`src/rtl/mac_seq_pkg.sv`:
```
// mac_seq_pkg: shared FSM state encoding and default widths for mac_seq_ctrl
package mac_seq_pkg;
  localparam int DEF_DATA_WIDTH = 32;
  localparam int DEF_LEN_BITS = 16;
  localparam int DEF_ID_WIDTH = 8;
  typedef enum logic [1:0] {IDLE, BIAS, DATA, DRAIN} state_e;
endpackage

```
`src/rtl/axis_reg_slice.sv`:
```
// axis_reg_slice: one-entry registered AXIS stage; in: clk, rst_n, in_valid, in_data, out_ready; out: load_ok, out_valid, out_data
module axis_reg_slice #(
  parameter int W = 8
) (
  input  logic         clk,
  input  logic         rst_n,
  input  logic         in_valid,
  input  logic [W-1:0] in_data,
  output logic         load_ok,
  output logic         out_valid,
  output logic [W-1:0] out_data,
  input  logic         out_ready
);
  logic         valid_q, valid_d;
  logic [W-1:0] data_q, data_d;
  always_comb begin
    load_ok = !valid_q || out_ready;
    valid_d = load_ok ? in_valid : valid_q;
    data_d  = (load_ok && in_valid) ? in_data : data_q;
  end
  always_ff @(posedge clk or negedge rst_n) begin
    if (!rst_n) begin
      valid_q <= 1'b0;
      data_q  <= '0;
    end else begin
      valid_q <= valid_d;
      data_q  <= data_d;
    end
  end
  assign out_valid = valid_q;
  assign out_data  = data_q;
endmodule

```
`src/rtl/mac_seq_ctrl.sv`:
```
// mac_seq_ctrl: joins weight/activation streams into MAC beats with optional bias beat, TLAST and TID
// Ports: ACLK/ARESETN (async active-low); CFG_START/LEN/NUM_OUT/BIAS_EN job config; BUSY, DONE status;
// SW/SA/SB_AXIS weight, activation, bias inputs; MO_AXIS registered output to staged_mac.
// MAC_SEQ_PERF_EN adds PERF_STALL_CNT and PERF_STARVE_CNT saturating counters.
module mac_seq_ctrl
  import mac_seq_pkg::*;
#(
  parameter int DATA_WIDTH = DEF_DATA_WIDTH,
  parameter int LEN_BITS   = DEF_LEN_BITS,
  parameter int ID_WIDTH   = DEF_ID_WIDTH
) (
  input  logic                    ACLK,
  input  logic                    ARESETN,
  input  logic                    CFG_START,
  input  logic [LEN_BITS-1:0]     CFG_LEN,
  input  logic [LEN_BITS-1:0]     CFG_NUM_OUT,
  input  logic                    CFG_BIAS_EN,
  output logic                    BUSY,
  output logic                    DONE,
  input  logic [DATA_WIDTH-1:0]   SW_AXIS_TDATA,
  input  logic                    SW_AXIS_TVALID,
  output logic                    SW_AXIS_TREADY,
  input  logic [DATA_WIDTH-1:0]   SA_AXIS_TDATA,
  input  logic                    SA_AXIS_TVALID,
  output logic                    SA_AXIS_TREADY,
  input  logic [DATA_WIDTH-1:0]   SB_AXIS_TDATA,
  input  logic                    SB_AXIS_TVALID,
  output logic                    SB_AXIS_TREADY,
  output logic [2*DATA_WIDTH-1:0] MO_AXIS_TDATA,
  output logic                    MO_AXIS_TUSER,
  output logic                    MO_AXIS_TLAST,
  output logic [ID_WIDTH-1:0]     MO_AXIS_TID,
  output logic                    MO_AXIS_TVALID,
  input  logic                    MO_AXIS_TREADY
`ifdef MAC_SEQ_PERF_EN
  ,
  output logic [31:0]             PERF_STALL_CNT,
  output logic [31:0]             PERF_STARVE_CNT
`endif
);
  localparam int PW = 2 * DATA_WIDTH + ID_WIDTH + 2;
  state_e                state_q, state_d;
  logic [LEN_BITS-1:0]   len_q, len_d, num_q, num_d, prod_q, prod_d, out_q, out_d;
  logic [ID_WIDTH-1:0]   tid_q, tid_d;
  logic                  bias_en_q, bias_en_d, done_q, done_d;
  logic                  load_ok, bias_fire, data_fire, last_prod, last_out;
  logic [PW-1:0]         mo_in, mo_out;
  always_comb begin
    state_d   = state_q;
    len_d     = len_q;
    num_d     = num_q;
    bias_en_d = bias_en_q;
    prod_d    = prod_q;
    out_d     = out_q;
    tid_d     = tid_q;
    done_d    = 1'b0;
    bias_fire = state_q == BIAS && load_ok && SB_AXIS_TVALID;
    data_fire = state_q == DATA && load_ok && SW_AXIS_TVALID && SA_AXIS_TVALID;
    last_prod = prod_q == len_q - 1'b1;
    last_out  = out_q == num_q - 1'b1;
    case (state_q)
      IDLE: if (CFG_START) begin
        len_d     = CFG_LEN;
        num_d     = CFG_NUM_OUT;
        bias_en_d = CFG_BIAS_EN;
        prod_d    = '0;
        out_d     = '0;
        tid_d     = '0;
        state_d   = (CFG_LEN == '0 || CFG_NUM_OUT == '0) ? DRAIN : CFG_BIAS_EN ? BIAS : DATA;
      end
      BIAS: if (bias_fire) state_d = DATA;
      DATA: if (data_fire) begin
        prod_d = last_prod ? '0 : prod_q + 1'b1;
        if (last_prod && last_out) state_d = DRAIN;
        else if (last_prod) begin
          out_d   = out_q + 1'b1;
          tid_d   = tid_q + 1'b1;
          state_d = bias_en_q ? BIAS : DATA;
        end
      end
      DRAIN: if (!MO_AXIS_TVALID || MO_AXIS_TREADY) begin
        state_d = IDLE;
        done_d  = 1'b1;
      end
      default: state_d = IDLE;
    endcase
    mo_in = {bias_fire, data_fire && last_prod, tid_q,
             bias_fire ? {{DATA_WIDTH{1'b0}}, SB_AXIS_TDATA} : {SW_AXIS_TDATA, SA_AXIS_TDATA}};
  end
  always_ff @(posedge ACLK or negedge ARESETN) begin
    if (!ARESETN) begin
      state_q   <= IDLE;
      len_q     <= '0;
      num_q     <= '0;
      bias_en_q <= 1'b0;
      prod_q    <= '0;
      out_q     <= '0;
      tid_q     <= '0;
      done_q    <= 1'b0;
    end else begin
      state_q   <= state_d;
      len_q     <= len_d;
      num_q     <= num_d;
      bias_en_q <= bias_en_d;
      prod_q    <= prod_d;
      out_q     <= out_d;
      tid_q     <= tid_d;
      done_q    <= done_d;
    end
  end
  axis_reg_slice #(.W(PW)) u_mo (
    .clk       (ACLK),
    .rst_n     (ARESETN),
    .in_valid  (bias_fire || data_fire),
    .in_data   (mo_in),
    .load_ok   (load_ok),
    .out_valid (MO_AXIS_TVALID),
    .out_data  (mo_out),
    .out_ready (MO_AXIS_TREADY)
  );
  assign {MO_AXIS_TUSER, MO_AXIS_TLAST, MO_AXIS_TID, MO_AXIS_TDATA} = mo_out;
  assign BUSY           = state_q != IDLE;
  assign DONE           = done_q;
  assign SW_AXIS_TREADY = data_fire;
  assign SA_AXIS_TREADY = data_fire;
  assign SB_AXIS_TREADY = state_q == BIAS && load_ok;
`ifdef MAC_SEQ_PERF_EN
  logic [31:0] stall_q, stall_d, starve_q, starve_d;
  logic        clr, stall, starve;
  always_comb begin
    clr      = state_q == IDLE && CFG_START;
    stall    = MO_AXIS_TVALID && !MO_AXIS_TREADY;
    starve   = load_ok && ((state_q == BIAS && !SB_AXIS_TVALID) ||
                           (state_q == DATA && !(SW_AXIS_TVALID && SA_AXIS_TVALID)));
    stall_d  = clr ? '0 : stall_q + {31'b0, stall && stall_q != '1};
    starve_d = clr ? '0 : starve_q + {31'b0, starve && starve_q != '1};
  end
  always_ff @(posedge ACLK or negedge ARESETN) begin
    if (!ARESETN) begin
      stall_q  <= '0;
      starve_q <= '0;
    end else begin
      stall_q  <= stall_d;
      starve_q <= starve_d;
    end
  end
  assign PERF_STALL_CNT  = stall_q;
  assign PERF_STARVE_CNT = starve_q;
`endif
endmodule
```
`config.mk`:
```
export PLATFORM = ihp-sg13g2
export DESIGN_NAME = mac_seq_ctrl
export DESIGN_NICKNAME = d
export VERILOG_FILES = /design/src/rtl/mac_seq_pkg.sv /design/src/rtl/axis_reg_slice.sv /design/src/rtl/mac_seq_ctrl.sv
export SDC_FILE = /design/constraint.sdc
export NUM_CORES = 1
export LEC_CHECK = 0
export BUFFER_PORTS_ARGS = -buffer_cell sg13g2_buf_4
export CORE_ASPECT_RATIO = 1.75
export CORE_MARGIN = 24
export CORE_UTILIZATION = 50
export CTS_BUF_LIST = sg13g2_buf_8 sg13g2_buf_16
export DETAILED_ROUTE_END_ITERATION = 10
export GPL_ROUTABILITY_DRIVEN = 0
export GPL_TIMING_DRIVEN = 0
export PLACE_DENSITY = 0.76
export SLEW_MARGIN = 0
export SYNTH_ARGS = -nofsm -noshare
export SYNTH_HDL_FRONTEND = slang
export SYNTH_SLANG_ARGS = --single-unit
```
`constraint.sdc`:
```
create_clock -name ACLK -period 2 [get_ports ACLK]
set_input_delay 0 -clock ACLK [delete_from_list [all_inputs] [get_ports ACLK]]
set_output_delay 0 -clock ACLK [all_outputs]
set_load 0.005 [all_outputs]
```
==> flow_metrics.tcl, run 1 <==
set metrics [dict create \
    synthCells 895 \
    grt_pass1_wl_mm 66.0 \
    start_util_pct 50.9 \
    numCtsBuffers 49 \
    place.port_buffers 215 \
    powerDensity_mw_per_mm2 396 \
    avgSynthCellArea_um2 16.4 \
    period_share_pct 99.6 \
    viasPerCell 6.36 \
    power_frac_comb_pct 12.0 \
    die_area_mm2 0.0487 \
    multiInputGateArea_mm2 0.00680 \
    num_rows 59 \
    ys_seq_elements 151 \
    required_ns 2.25 \
    reg2reg_depth 14 \
    skew_ns 0.0101 \
    tritoncts "done" \
    cp-end-kind "register" \
    final_util_pct 79.3 \
    total_power_mw 9.04 \
    grt_pass1_vias 8655 \
    min_period_ns 1.99 \
    min_from "CFG_START" \
    yosys.area.top_type "dfrbpq_1" \
    clk_latency_ns 0.37 \
    wl_metal4_mm 2.94 \
    die_w_um 177 \
    min_path_cells 5 \
    clkSinkCount 151 \
    layout.nets 1527 \
    boundaryPins 216 \
    nWellTaps 0 \
    whs_endpoint "state_q[0]$_DFFE_PN0P_" \
    seqPwrFrac_pct 49.5 \
    drv_cap 0 \
    start_kind "register" \
    crit_arrival_ns 2.25 \
    yosysWarningCount 1 \
    reg2reg_slack_ns 0.008 \
    swShare_pct 18.0 \
    nFillCells 992 \
    violations "fanout limit" \
    initialDrtViolationCount 800 \
    final_max_slew_viol_count 0 \
    drtPass1Iterations 5 \
    hpwl_mm 29.4 \
    max_clock_freq_mhz 502 \
    die_h_um 275 \
    drv_fanout 1 \
    reg2reg_to "out_q[6]$_DFFE_PN0P_" \
    seq_area_mm2 0.00740 \
    drc 0 \
    leakage_nw 628 \
    syn-cell-area_mm2 0.0147 \
    p_sw_mw 1.63 \
    synth_cell_types 31 \
    antenna_found_initial 0 \
    clockBufferDepth 3 \
    crit_fanout 8 \
    yosysTopAreaCellShare_pct 50.4 \
    synth-seq-area-share_pct 50.4 \
    internal_power_mw 7.41 \
    grt_max_degree 17 \
    n_antenna_cell 0 \
    drt-metal2-wl_mm 23.6 \
    vdd_drop_max_v 0.00438 \
    ant_nets 0 \
    rsz0062_at_grt "true" \
    clk_pin_slew_ns 0.03 \
    htreeDepth 5 \
    core_mm2 0.0288 \
    hold_violations 0 \
    path_class "reg -> reg" \
    p_clk_share_pct 38.5 \
    grt_use_total_pct 12.2 \
    relSlewSlack_pct 86.7 \
    synthTopCellsByArea "dfrbpq_1 (50%), nand2_1 (7.2%), mux2_1 (5.9%)" \
    synth_nets 1031 \
    root_buffer "buf_8" \
    overflow 0 \
    area_growth_syn_to_layout_pct 55.7 \
    drive_gt1_share_pct 24.5 \
    hp-class "in -> reg" \
    wl_mm 44.8 \
    setup_viol 0 \
    metal3_length_mm 18.3 \
    avgRoutedWirePerCell_um 32.0 \
    status "complete, but fails checks" \
    reg2reg_from "len_q[2]$_DFFE_PN0P_" \
    tightest_slew_ns 0.332 \
    synth_ff_type "dfrbpq_1" \
    num_vias 8894 \
]
synthesized netlist by cell type, types with 4 or more instances:
master	count
a21o_1	30
a21oi_1	80
and2_1	43
buf_1	62
buf_2	9
buf_4	5
dfrbpq_1	151
inv_1	22
mux2_1	48
nand2_1	146
nand2b_1	19
nand3_1	39
nand3b_1	4
nand4_1	17
nor2_1	38
nor2b_1	17
nor3_1	13
nor4_1	42
o21ai_1	46
or3_1	5
or4_1	5
xnor2_1	19
xor2_1	16
per-layer routing:
layer	up-vias	track usage, %	part of all wire, %
Metal1	4197	-	-
Metal2	4285	32.6	53
Metal3	412	17.1	41
Metal4	0	0.454	6.6
Metal5	-	0	0
critical path, cell delays in order, from the launching register on:
cell and delay, ns:
dfrbpq_1 0.24, nor4_2 0.17, buf_2 0.12, buf_1 0.08, nand4_1 0.18, nor4_2 0.17, nor3_2 0.10, nand2b_1 0.12
o21ai_1 0.18, buf_8 0.13, buf_16 0.07, buf_16 0.06, buf_16 0.07, nand3_1 0.08, a21o_1 0.12
power by group through the flow:
stage	registers, mW	clock network, mW	logic (mW)
detailed placement	4.49	0	0.845
global route	4.49	3.63	1.16
floorplan	4.48	0	0.297
CTS	4.46	3.48	1.03
finish	4.48	3.48	1.08
global placement	4.49	0	0.806
worst max path at each step:
stage	cells after the start	to	start	slack, ns
2_1_floorplan	12	out_q[5]$_DFFE_PN0P_	len_q[1]$_DFFE_PN0P_	0.19
3_3_place_gp	12	out_q[15]$_DFFE_PN0P_	len_q[1]$_DFFE_PN0P_	-0.03
6_report	14	out_q[6]$_DFFE_PN0P_	len_q[2]$_DFFE_PN0P_	0.008
4_1_cts	14	out_q[10]$_DFFE_PN0P_	len_q[1]$_DFFE_PN0P_	-0.005
5_1_grt	14	tid_q[4]$_DFFE_PN0P_	len_q[0]$_DFFE_PN0P_	-0.07
3_5_place_dp	14	out_q[6]$_DFFE_PN0P_	len_q[1]$_DFFE_PN0P_	-0.52
sequential cells by signal, summed over array words and instances (netlist names), 2 cells and up:
| register | flops |
|---|---|
| out_q | 16 |
| tid_q | 8 |
| state_q | 2 |
| num_q | 16 |
| u_mo.out_data | 74 |
| prod_q | 16 |
| len_q | 16 |
kinds of logic after synthesis:
logic type,count (synthesis),synth area share (%)
and+or+nand+nor,399,24.0
xor gates and xnor gates,35,3.46
DFF,151,50.4
muxes,48,5.94
buffers and inverters,100,5.26
AOI/OAI and AO/OA,162,10.9
stage by stage:
stage	setup slack (ns)	area, µm²	cells	hold WS (ns)	setup TNS, ns
after floorplan	0.186	14700	895	0.0956	0
after global placement	-0.0312	17800	1110	0.160	-0.354
after detailed placement	-0.516	18300	1179	0.163	-15.20
after CTS	-0.00463	22300	1388	0.0180	-0.00463
after global routing	-0.0695	22800	1398	0.0912	-0.700
final	0.00783	22800	1398	0.0349	0
layout make-up:
| cell class | count | share of cell area (%) |
|---|---|---|
| Inverter | 22 | 0.533 |
| Timing Repair Buffer | 449 | 27.5 |
| Clock inverter | 9 | 0.215 |
| Sequential cell | 151 | 32.4 |
| Clock buffer | 49 | 6.59 |
| Buffer | 74 | 3.00 |
| Multi-Input combinational cell | 644 | 29.8 |
layout by cell type, fill, tap and decap left out, drive strengths merged, types with 19 or more instances in the layout:
cell type    count
buf            439
dfrbpq         151
nand2          146
dlygate4sd3    133
a21oi           80
mux2            48
o21ai           46
nor4            45
and2            43
nand3           39
nor2            38
inv             31
a21o            30
nand2b          19
xnor2           19
repair_timing:
item	4_1_cts	5_1_grt
hold endpoints to repair	100	0
pin swaps	11	28
setup endpoints to repair	79	77
hold buffers	133	0
resized for setup	29	55
setup buffers	20	13
No activity file was read; power rests on OpenSTA's default activity.
==> inputs of run 2 (changes only) <==
==> constraint.sdc (replaced) <==
create_clock -name ACLK -period 2 [get_ports ACLK]
set_input_delay 0.2 -clock ACLK [delete_from_list [all_inputs] [get_ports ACLK]]
set_output_delay 0.2 -clock ACLK [all_outputs]
set_load 0.005 [all_outputs]
==> run 2 against run 1 <==
  * The run ends with fanout limit, setup timing unresolved
  * Core utilization down 2.9 points
  * Sequential power about the same
  * Global-route usage down 0.89 points
  * Wire length down 5.5%
  * Maximum frequency down 1.2%
  * Critical path type unchanged
  * Highest routed layer is now Metal5
==> flow_metrics.tcl, run 2 (synthesis gave the netlist of run 1 again) <==
set metrics [dict create \
    hold_violations 0 \
    setup_viol 7 \
    largest_register_ffs 74 \
    drc 0 \
    required_ns 2.25 \
    nFillCells 1105 \
    grt_max_degree 17 \
    grt_use_total_pct 11.3 \
    area_growth_syn_to_layout_pct 49.9 \
    wl_mm 42.3 \
    initialDrtViolationCount 646 \
    overflow 0 \
    relSlewSlack_pct 86.8 \
    viasPerCell 6.33 \
    core_mm2 0.0288 \
    clk_pin_slew_ns 0.03 \
    hold-worst-slack_ns 0.0287 \
    drv_fanout 1 \
    num_vias 8554 \
    status "complete, but fails checks" \
    place.port_buffers 215 \
    path_class "reg -> reg" \
    final_util_pct 76.4 \
    setup_tns_ns -0.0655 \
    die_h_um 275 \
    drive_gt1_share_pct 24.8 \
    fin_cells 1351 \
    clockBufferDepth 3 \
    leakage_nw 651 \
    tritoncts "done" \
    dp_slack_ns -0.516 \
    tightest_slew_ns 0.332 \
    nWellTaps 0 \
    htreeDepth 5 \
    period_share_pct 101 \
    multiInputGateArea_mm2 0.00678 \
    drtPass1Iterations 5 \
    layout.nets 1480 \
    skew_ns 0.0102 \
    avgRoutedWirePerCell_um 31.3 \
    dpl-instance-area_mm2 0.0183 \
    violations "fanout limit, setup timing" \
    grt_pass1_wl_mm 61.3 \
    drv_cap 0 \
    die_w_um 177 \
    cp-end-kind "register" \
    final_common_cell "buf_4" \
    seq_area_mm2 0.00740 \
    grt_pass1_vias 8128 \
    numCtsBuffers 49 \
    total_power_mw 8.92 \
    start_util_pct 50.9 \
    n_antenna_cell 0 \
    max_clock_freq_mhz 496 \
    rsz0062_at_grt "true" \
    dp.cells 1179 \
    boundaryPins 216 \
    powerDensity_mw_per_mm2 406 \
    hpwl_mm 29.4 \
    crit_fanout 8 \
    start_kind "register" \
    antenna_found_initial 0 \
    root_buffer "buf_8" \
    hp-class "in -> reg" \
    vdd_drop_max_v 0.00613 \
    die_area_mm2 0.0487 \
    min_period_ns 2.02 \
    ant_nets 0 \
    setup_slack_ns -0.0155 \
    clk_latency_ns 0.37 \
    final_max_slew_viol_count 0 \
    final_cell_mix "buf_4 (222), dfrbpq_1 (149), nand2_1 (146), buf_1 (144), dlygate4sd3_1 (82)" \
    clkSinkCount 151 \
    final_area_mm2 0.0220 \
    crit_arrival_ns 2.27 \
    num_rows 59 \
]
## run 2: cell types whose count changed in the layout (fill, tap and decap cells not counted)
cell,delta
dlygate4sd3_1,-51
buf_1,+10
buf_2,-4
buf_4,-2
dfrbpq_1,-1
dfrbpq_2,+1
nor2b_1,+1
nor2b_2,-1
nor4_1,+1
nor4_2,-1
## run 2: critical path, cell delays in order, from the launching register on
cell and delay [ns]:
dfrbpq_2 0.18, buf_8 0.08, nor4_2 0.18, buf_1 0.12, buf_1 0.07, nand4_1 0.18, nor4_2 0.17, nor3_2 0.10
nand2b_1 0.12, o21ai_1 0.18, buf_8 0.13, buf_16 0.07, buf_16 0.06, buf_16 0.07, nand3_1 0.07, a21o_1 0.12
## run 2: what timing repair did
item,in CTS,in global routing
hold endpoints to repair,63,19
pin swaps,11,23
gates resized for setup,31,46
endpoints found under the setup margin,79,46
setup buffers,21,18
hold buffers,63,19
## run 2: power by group
| part | internal, mW | total [mW] | switching (mW) |
|---|---|---|---|
| Combinational | 0.581 | 0.988 | 0.408 |
| Clock | 2.38 | 3.46 | 1.08 |
| Sequential | 4.38 | 4.47 | 0.0901 |
## run 2: layer usage
metal	wire (µm)	vias to the layer above	track usage [%]
Metal5	11	-	0
Metal4	2550	4	0.272
Metal3	17300	412	16.0
Metal2	22400	4036	30.3
Metal1	-	4102	-
## run 2: layout make-up
type	instances	share of cell area [%]
Clock inverter	9	0.223
Multi-Input combinational cell	644	30.8
Clock buffer	49	6.84
Timing Repair Buffer	403	24.8
Buffer	73	3.06
Inverter	22	0.553
Sequential cell	151	33.7
## run 2: path summary, 6_finish.rpt
check / startpoint / end / slack [ns] / depth (start not counted)
setup reg to reg: len_q[0]$_DFFE_PN0P_ / tid_q[7]$_DFFE_PN0P_ / -0.02 / 15
hold / removal: CFG_LEN[11] / len_q[11]$_DFFE_PN0P_ / 0.03 / 2
hold reg to reg: u_mo.out_data[72]$_DFFE_PN0P_ / u_mo.out_data[72]$_DFFE_PN0P_ / 0.30 / 2
min in group asynchronous: ARESETN / u_mo.out_data[55]$_DFFE_PN0P_ / 0.35 / 3
setup / recovery: len_q[0]$_DFFE_PN0P_ / tid_q[7]$_DFFE_PN0P_ / -0.02 / 15
max in group asynchronous: ARESETN / u_mo.out_data[39]$_DFFE_PN0P_ / 1.04 / 5
==> inputs of run 3 (changes only) <==
CORE_ASPECT_RATIO = 0.9   (was 1.75)
==> run 3 against run 2 <==
  * Critical path depth fell by 1
  * The run still ends with fanout limit, setup timing unresolved
  * Hold slack got worse by 0.016 ns
  * Critical endpoint is now out_q[8]$_DFFE_PN0P_
  * Non-clock buffer count fell by 23
==> flow_metrics.tcl, run 3 (synthesis gave the netlist of run 1 again) <==
set metrics [dict create \
    leakage_nw 655 \
    crit_fanout 8 \
    rsz0062_at_grt "true" \
    root_buffer "buf_8" \
    die_w_um 229 \
    area_growth_syn_to_layout_pct 47.5 \
    p_clk_share_pct 38.8 \
    grt_max_degree 17 \
    crit_arrival_ns 2.29 \
    drc 0 \
    metal3_length_mm 19.6 \
    setup_tns_ns -0.346 \
    power_frac_comb_pct 11.0 \
    start_kind "register" \
    clockBufferDepth 3 \
    required_ns 2.25 \
    largest_register_ffs 74 \
    tritoncts "done" \
    violations "fanout limit, setup timing" \
    drv_cap 0 \
    setup_slack_ns -0.0384 \
    ant_nets 0 \
    internal_power_mw 7.33 \
    die_area_mm2 0.0481 \
    drt-metal2-wl_mm 20.4 \
    hp-class "in -> reg" \
    min_period_ns 2.04 \
    path_class "reg -> reg" \
    relSlewSlack_pct 85.5 \
    nWellTaps 0 \
    hpwl_mm 30.5 \
    dp.cells 1177 \
    initialDrtViolationCount 595 \
    crit_chain "nor4_2, buf_2, nand4_1, buf_2, nor4_2, a221oi_1, or4_1, o21ai_1, buf_8, buf_16, buf_16, buf_16, nand3_1, a21o_1" \
    clkSinkCount 151 \
    core_mm2 0.0287 \
    grt_use_total_pct 11.3 \
    status "complete, but fails checks" \
    boundaryPins 216 \
    layout.nets 1457 \
    critical-path-slowest-cell "or4_1" \
    final_max_slew_viol_count 0 \
    numCtsBuffers 49 \
    seqPwrFrac_pct 50.3 \
    drtPass1Iterations 5 \
    skew_ns 0.00724 \
    cp_common_cell "buf_16" \
    grt_pass1_wl_mm 62.1 \
    clk_latency_ns 0.37 \
    period_share_pct 102 \
    start_util_pct 51.2 \
    fin_cells 1328 \
    num_vias 8139 \
    antenna_found_initial 0 \
    clk_pin_slew_ns 0.02 \
    avgRoutedWirePerCell_um 31.3 \
    max_clock_freq_mhz 491 \
    vdd_drop_max_v 0.00909 \
    wl_metal4_mm 1.49 \
    drv_fanout 1 \
    cp-end-kind "register" \
    die_h_um 210 \
    viasPerCell 6.13 \
    swShare_pct 17.6 \
    powerDensity_mw_per_mm2 411 \
    htreeDepth 5 \
    final_common_cell "buf_4" \
    overflow 0 \
    tightest_slew_ns 0.364 \
    crit_family "simple AND/OR/NAND/NOR gates" \
    wl_mm 41.6 \
    place.port_buffers 215 \
    final_cell_mix "buf_4 (221), dfrbpq_1 (146), nand2_1 (145), buf_1 (138), a21oi_1 (79)" \
    setup_viol 17 \
    grt_pass1_vias 8433 \
    drive_gt1_share_pct 25.6 \
    n_antenna_cell 0 \
    num_rows 42 \
    max_stage_delay_ns 0.25 \
    hold_violations 0 \
    cp_num_buf_inv 6 \
    p_sw_mw 1.56 \
]
## run 3: changes by cell type in the layout (fill, tap and decap cells not counted), moves of 2 or more
cell	before	now
nor4_1	19	27
dlygate4sd3_1	82	64
nor4_2	26	18
buf_1	144	138
dfrbpq_1	149	146
nor2_2	0	8
nor2_1	38	30
buf_8	39	41
dfrbpq_2	2	5
## run 3: final timing paths
kind	from	endpoint	slack, ns	depth (start not counted)
setup / recovery	len_q[0]$_DFFE_PN0P_	out_q[8]$_DFFE_PN0P_	-0.04	14
hold / removal	SB_AXIS_TDATA[3]	u_mo.out_data[3]$_DFFE_PN0P_	0.01	3
setup reg to reg	len_q[0]$_DFFE_PN0P_	out_q[8]$_DFFE_PN0P_	-0.04	14
hold reg to reg	u_mo.out_data[54]$_DFFE_PN0P_	u_mo.out_data[54]$_DFFE_PN0P_	0.30	2
max in group asynchronous	ARESETN	u_mo.out_data[5]$_DFFE_PN0P_	0.95	5
min in group asynchronous	ARESETN	u_mo.out_data[63]$_DFFE_PN0P_	0.39	3
## run 3: through the flow
step           hold WS [ns]  area [µm²]  worst slack [ns]  total power, mW  util, %
3_5_place_dp          0.293       18300            -0.489             5.35     63.8
5_1_grt             0.00134       21600            -0.176             9.13     75.5
4_1_cts             0.00111       21100          0.000397             8.86     73.6
3_3_place_gp          0.290       17800           -0.0635             5.30     62.1
2_1_floorplan         0.285       14700             0.186             4.78        -
6_report             0.0130       21600           -0.0384             8.89     75.5
## run 3: area by class of cell
class | count | area (µm²)
Sequential cell | 151 | 7410
Fill cell | 1157 | 7030
Multi-Input combinational cell | 644 | 6720
Timing Repair Buffer | 384 | 5160
Clock buffer | 49 | 1500
Buffer | 69 | 660
Inverter | 22 | 122
Clock inverter | 9 | 49.0
## run 3: power by group through the flow
stage	Combinational (mW)	Clock, mW	Sequential, mW
after floorplan	0.297	0	4.48
after detailed placement	0.858	0	4.49
after global routing	1.04	3.60	4.48
after CTS	0.940	3.45	4.46
final	0.974	3.45	4.47
after global placement	0.810	0	4.49
## run 3: what timing repair did
item,CTS,global route
pin swaps,8,22
setup buffers,13,25
endpoints found under the setup margin,79,39
hold buffers,60,4
gates resized for setup,40,45
hold endpoints to repair,60,4
## run 3: tightest hold or removal path, cell delays in order
cell	delay [ns]
buf_4	0.06
nand2_1	0.04
o21ai_1	0.05
## run 3: layer usage
| layer | track usage [%] | share of wire, % | vias up |
|---|---|---|---|
| Metal3 | 19.3 | 47 | 273 |
| Metal4 | 0.207 | 3.6 | 9 |
| Metal5 | 0 | 0.11 | - |
| Metal1 | - | - | 4057 |
| Metal2 | 26.3 | 49 | 3800 |
